[src/rtl/rd_cmd_pkg.sv]
// Shared definitions for the read-command issue block: MIG command codes, default widths, FSM states.
// Latency: none (package only).
// Backpressure: none (package only).
package rd_cmd_pkg;

    localparam logic [2:0] MIG_CMD_READ  = 3'b001;
    localparam logic [2:0] MIG_CMD_WRITE = 3'b000;

    localparam int ADDR_W_DEF    = 28;
    localparam int FIFO_AW_DEF   = 4;
    localparam int MAX_OUTST_DEF = 32;

    typedef enum logic [2:0] {
        ST_IDLE  = 3'd0,
        ST_ISSUE = 3'd1,
        ST_DRAIN = 3'd2,
        ST_WAIT  = 3'd3,
        ST_DONE  = 3'd4
    } rd_state_e;

endpackage

[src/rtl/rd_addr_fifo.sv]
// Show-ahead address FIFO, W x 2^AW; dout is the head, dout_nxt the entry behind it.
// Latency: a write becomes visible at the head one cycle after wr_en.
// Backpressure: caller must not write when full unless it pops in the same cycle.
module rd_addr_fifo #(
    parameter int W  = 28,
    parameter int AW = 4
) (
    input  logic         clk,
    input  logic         rst,
    input  logic         wr_en,
    input  logic         rd_en,
    input  logic [W-1:0] din,
    output logic [W-1:0] dout,
    output logic [W-1:0] dout_nxt,
    output logic         full,
    output logic         empty,
    output logic [AW:0]  level
);

    logic [W-1:0]  mem [0:(1<<AW)-1];
    logic [AW:0]   wptr;
    logic [AW:0]   rptr;
    logic [AW-1:0] rnxt;

    // Pointer update; the extra MSB distinguishes full from empty.
    always_ff @(posedge clk or posedge rst) begin
        if (rst) begin
            wptr <= '0;
            rptr <= '0;
        end else begin
            if (wr_en) wptr <= wptr + {{AW{1'b0}}, 1'b1};
            if (rd_en) rptr <= rptr + {{AW{1'b0}}, 1'b1};
        end
    end

    // Storage array; contents need no reset because the pointers gate visibility.
    always_ff @(posedge clk) begin
        if (wr_en) mem[wptr[AW-1:0]] <= din;
    end

    assign rnxt     = rptr[AW-1:0] + {{(AW-1){1'b0}}, 1'b1};
    assign dout     = mem[rptr[AW-1:0]];
    assign dout_nxt = mem[rnxt];
    assign level    = wptr - rptr;
    assign empty    = (wptr == rptr);
    assign full     = (wptr[AW] != rptr[AW]) && (wptr[AW-1:0] == rptr[AW-1:0]);

endmodule

[src/rtl/rd_cmd_issue.sv]
// Buffers read addresses and issues MIG READ commands, bounding in-flight reads; optional stats via RD_CMD_STAT_EN.
// Latency: addr_vld into an empty FIFO in cycle N gives app_en with that address in cycle N+2; 1 cmd/clk sustained.
// Backpressure: app_en/app_addr hold until app_rdy; addresses arriving while the FIFO is full are dropped and flagged.
module rd_cmd_issue
    import rd_cmd_pkg::*;
#(
    parameter int ADDR_W    = ADDR_W_DEF,
    parameter int FIFO_AW   = FIFO_AW_DEF,
    parameter int MAX_OUTST = MAX_OUTST_DEF
) (
    input  logic              clk,
    input  logic              rst,
    input  logic [ADDR_W-1:0] addr_in,
    input  logic              addr_vld,
    input  logic              read_stop,
    output logic [ADDR_W-1:0] app_addr,
    output logic [2:0]        app_cmd,
    output logic              app_en,
    input  logic              app_rdy,
    input  logic              app_rd_data_end,
    output logic              fifo_full,
    output logic [5:0]        outst_cnt,
    output logic              rd_busy,
    output logic              rd_done,
    output logic              ovf_err
`ifdef RD_CMD_STAT_EN
    ,
    output logic [31:0]       stat_cmd_cnt,
    output logic [31:0]       stat_stall_cnt
`endif
);

    rd_state_e         state;
    rd_state_e         state_nxt;
    logic              accept;
    logic              launch;
    logic              fifo_wr;
    logic              fifo_empty;
    logic              cnt_inc;
    logic              cnt_dec;
    logic [ADDR_W-1:0] fifo_dout;
    logic [ADDR_W-1:0] fifo_dout_nxt;
    logic [FIFO_AW:0]  fifo_level;
    logic [6:0]        outst_eff;

    assign app_cmd = MIG_CMD_READ;
    assign accept  = app_en && app_rdy;
    // A full FIFO still takes a write when the head leaves in the same cycle.
    assign fifo_wr = addr_vld && (!fifo_full || accept);

    // The head entry stays in the FIFO until the MIG accepts it, so a stalled
    // command occupies a FIFO slot; on acceptance the entry behind it is next.
    assign outst_eff = {1'b0, outst_cnt} + {6'd0, accept};
    assign launch    = (accept ? (fifo_level > {{FIFO_AW{1'b0}}, 1'b1}) : !fifo_empty)
                       && (outst_eff < 7'(MAX_OUTST));

    rd_addr_fifo #(
        .W  (ADDR_W),
        .AW (FIFO_AW)
    ) u_fifo (
        .clk      (clk),
        .rst      (rst),
        .wr_en    (fifo_wr),
        .rd_en    (accept),
        .din      (addr_in),
        .dout     (fifo_dout),
        .dout_nxt (fifo_dout_nxt),
        .full     (fifo_full),
        .empty    (fifo_empty),
        .level    (fifo_level)
    );

    // Command register: present a new entry only when idle or the current one is accepted.
    always_ff @(posedge clk or posedge rst) begin
        if (rst) begin
            app_en   <= 1'b0;
            app_addr <= '0;
        end else if (!app_en || accept) begin
            app_en <= launch;
            if (launch) app_addr <= accept ? fifo_dout_nxt : fifo_dout;
        end
    end

    assign cnt_inc = accept;
    assign cnt_dec = app_rd_data_end && (outst_cnt != 6'd0);

    // In-flight counter: accept and return in the same cycle cancel out.
    always_ff @(posedge clk or posedge rst) begin
        if (rst) begin
            outst_cnt <= 6'd0;
        end else if (cnt_inc && !cnt_dec && (outst_cnt < 6'(MAX_OUTST))) begin
            outst_cnt <= outst_cnt + 6'd1;
        end else if (cnt_dec && !cnt_inc) begin
            outst_cnt <= outst_cnt - 6'd1;
        end
    end

    // Sticky overflow flag for addresses dropped at a full FIFO.
    always_ff @(posedge clk or posedge rst) begin
        if (rst)                                 ovf_err <= 1'b0;
        else if (addr_vld && fifo_full && !accept) ovf_err <= 1'b1;
    end

    // FSM state register.
    always_ff @(posedge clk or posedge rst) begin
        if (rst) state <= ST_IDLE;
        else     state <= state_nxt;
    end

    // FSM next state; a new address in WAIT/DONE starts a fresh acquisition.
    always_comb begin
        state_nxt = state;
        case (state)
            ST_IDLE:  if (fifo_wr) state_nxt = ST_ISSUE;
            ST_ISSUE: if (read_stop) state_nxt = ST_DRAIN;
            ST_DRAIN: if (fifo_empty && !app_en && !fifo_wr) state_nxt = ST_WAIT;
            ST_WAIT: begin
                if (fifo_wr)                 state_nxt = ST_ISSUE;
                else if (outst_cnt == 6'd0)  state_nxt = ST_DONE;
            end
            ST_DONE:  state_nxt = fifo_wr ? ST_ISSUE : ST_IDLE;
            default:  state_nxt = ST_IDLE;
        endcase
    end

    // FSM outputs decoded from the current state.
    always_comb begin
        rd_busy = (state != ST_IDLE);
        rd_done = (state == ST_DONE);
    end

`ifdef RD_CMD_STAT_EN
    // Per-acquisition statistics, cleared when an acquisition starts from IDLE.
    always_ff @(posedge clk or posedge rst) begin
        if (rst) begin
            stat_cmd_cnt   <= 32'd0;
            stat_stall_cnt <= 32'd0;
        end else if ((state == ST_IDLE) && (state_nxt != ST_IDLE)) begin
            stat_cmd_cnt   <= 32'd0;
            stat_stall_cnt <= 32'd0;
        end else begin
            if (accept)             stat_cmd_cnt   <= stat_cmd_cnt + 32'd1;
            if (app_en && !app_rdy) stat_stall_cnt <= stat_stall_cnt + 32'd1;
        end
    end
`endif

endmodule

[config.mk]
export PLATFORM = asap7
export DESIGN_NAME = rd_cmd_issue
export DESIGN_NICKNAME = d
export VERILOG_FILES = /design/src/rtl/rd_cmd_pkg.sv /design/src/rtl/rd_addr_fifo.sv /design/src/rtl/rd_cmd_issue.sv
export SDC_FILE = /design/constraint.sdc
export NUM_CORES = 1
export LEC_CHECK = 0
export BUFFER_PORTS_ARGS = -buffer_cell BUFx2_ASAP7_75t_R
export CAP_MARGIN = 20
export CORE_ASPECT_RATIO = 0.75
export CORE_UTILIZATION = 55
export CORNER = BC
export CTS_CLUSTER_SIZE = 30
export DETAILED_ROUTE_END_ITERATION = 10
export GPL_TIMING_DRIVEN = 0
export PLACE_DENSITY = 0.85
export SKIP_CTS_REPAIR_TIMING = 1
export SYNTH_ARGS = -nofsm -noshare
export SYNTH_HDL_FRONTEND = slang
export SYNTH_HIERARCHICAL = 1
export SYNTH_MINIMUM_KEEP_SIZE = 0
export SYNTH_SLANG_ARGS = --single-unit
[constraint.sdc]
# times in ps, capacitances in fF
create_clock -name clk -period 340 [get_ports clk]
set_input_delay 34 -clock clk [delete_from_list [all_inputs] [get_ports clk]]
set_output_delay 34 -clock clk [all_outputs]
set_load 2 [all_outputs]
==> results.cfg <==
[critical_path]
path_cells = BUFx6f > BUFx6f > BUFx12f > XNOR2x2 > AND4x1 > AND2x2 > INVx2 > AO21x2 > NAND2x2 > INVx2 > BUFx6f > AND3x1 > BUFx6f > BUFx6f > NAND2x2 > BUFx3 > OA21x2
critical_path.max_stage_delay_ps = 52
critPathBufInv = 9
cpMaxStageDelayCell = DFFASRHQNx1
r2r-start = u_fifo/rptr[0]$_DFFE_PP0P_
crit_fanout = 8
reg2regPathDepth = 17
cpMostUsedCell = BUFx6f
crit_arrival_ps = 439
start_kind = flip-flop
reg2reg_slack_ps = -31
cp.required_ps = 408
path_delay_family = buffers and inverters
end_kind = flip-flop
path_class = reg2reg
r2r_end = u_fifo/mem[13][7]$_DFFE_PP_

[pwr]
clockPowerShare_pct = 8.9
p_int_mw = 10.7
powerDensity_nw_per_um2 = 40300
ir_worst_vdd_v = 0.0151
power_frac_seq_pct = 30.8
combinationalPowerShare_pct = 60.3
p_leak_nw = 291
switchingPower_mw = 7.86
power.total_mw = 18.6
p_sw_share_pct = 42.3

[finish]
n_fill_cell = 3453
final_cells = 3789
diodes = 0
fin_util_pct = 63.9
final_layout_size_suffix_gt1_share_pct = 35.0
synthToLayoutAreaGrowth_pct = 15.4
final_cell_mix = 594 x AO21x1, 448 x DFFHQNx1, 333 x NOR2x1
layout.nets = 3591
layout_commonest_cell = AO21x1

[route]
wl_m2_mm = 4.15
drc = 0
routed_wl_mm = 15.7
num_vias = 36200
dr.pass1.iters = 7
m3_length_mm = 6.11
m4_length_mm = 4.08
vias_per_cell = 9.55
drt_iter0_markers = 1517
wl_per_cell_um = 4.13
highest_layer = M7
final_antenna_net_count = 0

[placement]
dpl.hpwl_mm = 11.0
port_buffers = 71
place.gp.congestion = 0.821
place_inst = 3563

[floorplan]
start_util_pct = 55.4
die_h_um = 25.3
core_um2 = 721
die_area_um2 = 839
ios = 76
rows = 86
fp.dieW_um = 33.1

[sta]
worst_pin_slew_ps = 118
setup_viol = 414
max_freq_ghz = 2.69
worst_hold_slack_ps = 2.18
setup-tns-final_ps = -6440
finalCriticalPeriod_ps = 371
fin_ws_ps = -31.4
fin_skew_ps = 9.71
hold_violations = 0
max_slew_margin_pct = 63.1
rsz0062_at_grt = true
slew_viol_final = 0
finalCritPeriodShare_pct = 109

[cts]
clk_latency_ps = 78
cts_root_buffer = BUFx8
clk_pin_slew_ps = 17
cts.sinks = 497
numCtsBuffers = 25
ctsLongestPathBuffers = 3
ctsHtreeMaxLevel = 1
cts_tree = built

[global_route]
overflow = 0
grt_usage_pct = 20.3
grt_pass1_wl_mm = 19.8
grt_pass1_vias = 28000
grt_max_degree = 30

[synthesis]
synth_cells = 3226
synth_area_um2 = 399
avgSynthCellArea_um2 = 0.124
yosys_warnings = 33

[run]
maxCapViolations = 0

[min_path]
hp-class = in2reg
min-delay-start = addr_vld
whs_endpoint = state[2]$_DFFE_PP0P_
whs_path_depth = 6

[outcome]
outcome = complete, but fails checks
violations = setup timing
-- power by group through the flow --
stage | Clock [mW] | Combinational [mW] | Sequential (mW)
2_1_floorplan | 0 | 8.37 | 5.44
3_3_place_gp | 0 | 10.1 | 5.64
3_5_place_dp | 0 | 10.1 | 5.64
5_1_grt | 1.70 | 11.2 | 5.75
6_report | 1.65 | 11.2 | 5.73
4_1_cts | 1.63 | 10.2 | 5.58
-- stage by stage --
step,area (um2),worst slack (ps)
finish,461,-31.4
global route,461,-27.1
CTS,432,-69.8
detailed placement,420,-69.5
global placement,420,-67.3
floorplan,409,-14.9
-- layout make-up --
cell class	instances	area [um2]	area share, %
plain buffers	293	34.0	7.38
clock buffers	35	9.35	2.03
clock inverters	11	2.38	0.516
inverters	267	11.9	2.58
multi-input cells	2157	220	47.8
flip-flops and latches	497	149	32.4
well taps	216	6.30	1.37
tie cells	52	2.27	0.494
repair buffers	260	24.9	5.40
repair inverters	1	0.0875	0.0190
-- sequential cells by signal, summed over array words and instances, names as in the netlist --
signal,flops
app_addr,28
app_en,1
outst_cnt,6
ovf_err,1
state,3
u_fifo/mem,448
u_fifo/rptr,5
u_fifo/wptr,5
-- worst max-delay path by stage --
stage / from / to / slack [ps] / depth (start not counted)
after floorplan: u_fifo/rptr[1]$_DFFE_PP0P_ / u_fifo/mem[1][6]$_DFFE_PP_ / -15 / 19
after global placement: u_fifo/rptr[1]$_DFFE_PP0P_ / u_fifo/mem[1][9]$_DFFE_PP_ / -67 / 19
after detailed placement: u_fifo/rptr[1]$_DFFE_PP0P_ / u_fifo/mem[1][9]$_DFFE_PP_ / -69 / 19
after CTS: u_fifo/rptr[1]$_DFFE_PP0P_ / u_fifo/mem[1][9]$_DFFE_PP_ / -70 / 19
after global routing: u_fifo/rptr[0]$_DFFE_PP0P_ / u_fifo/mem[9][17]$_DFFE_PP_ / -27 / 18
final: u_fifo/rptr[0]$_DFFE_PP0P_ / u_fifo/mem[13][7]$_DFFE_PP_ / -31 / 17
-- worst reg2reg max path: stages, from the launching register on --
cell	delay, ps
DFFASRHQNx1	52
BUFx6f	23
BUFx6f	19
BUFx12f	13
XNOR2x2	22
AND4x1	26
AND2x2	19
INVx2	6
AO21x2	22
NAND2x2	11
INVx2	9
BUFx6f	16
AND3x1	16
BUFx6f	15
BUFx6f	17
NAND2x2	30
BUFx3	28
OA21x2	19
-- layer usage --
metal | track usage [%] | vias to the layer above
M1 | - | 11600
M2 | 43.0 | 18000
M3 | 33.4 | 5124
M4 | 18.9 | 1132
M5 | 5.39 | 326
M6 | 0.626 | 16
M7 | 0.100 | -
No activity file was read; power rests on OpenSTA's default activity.
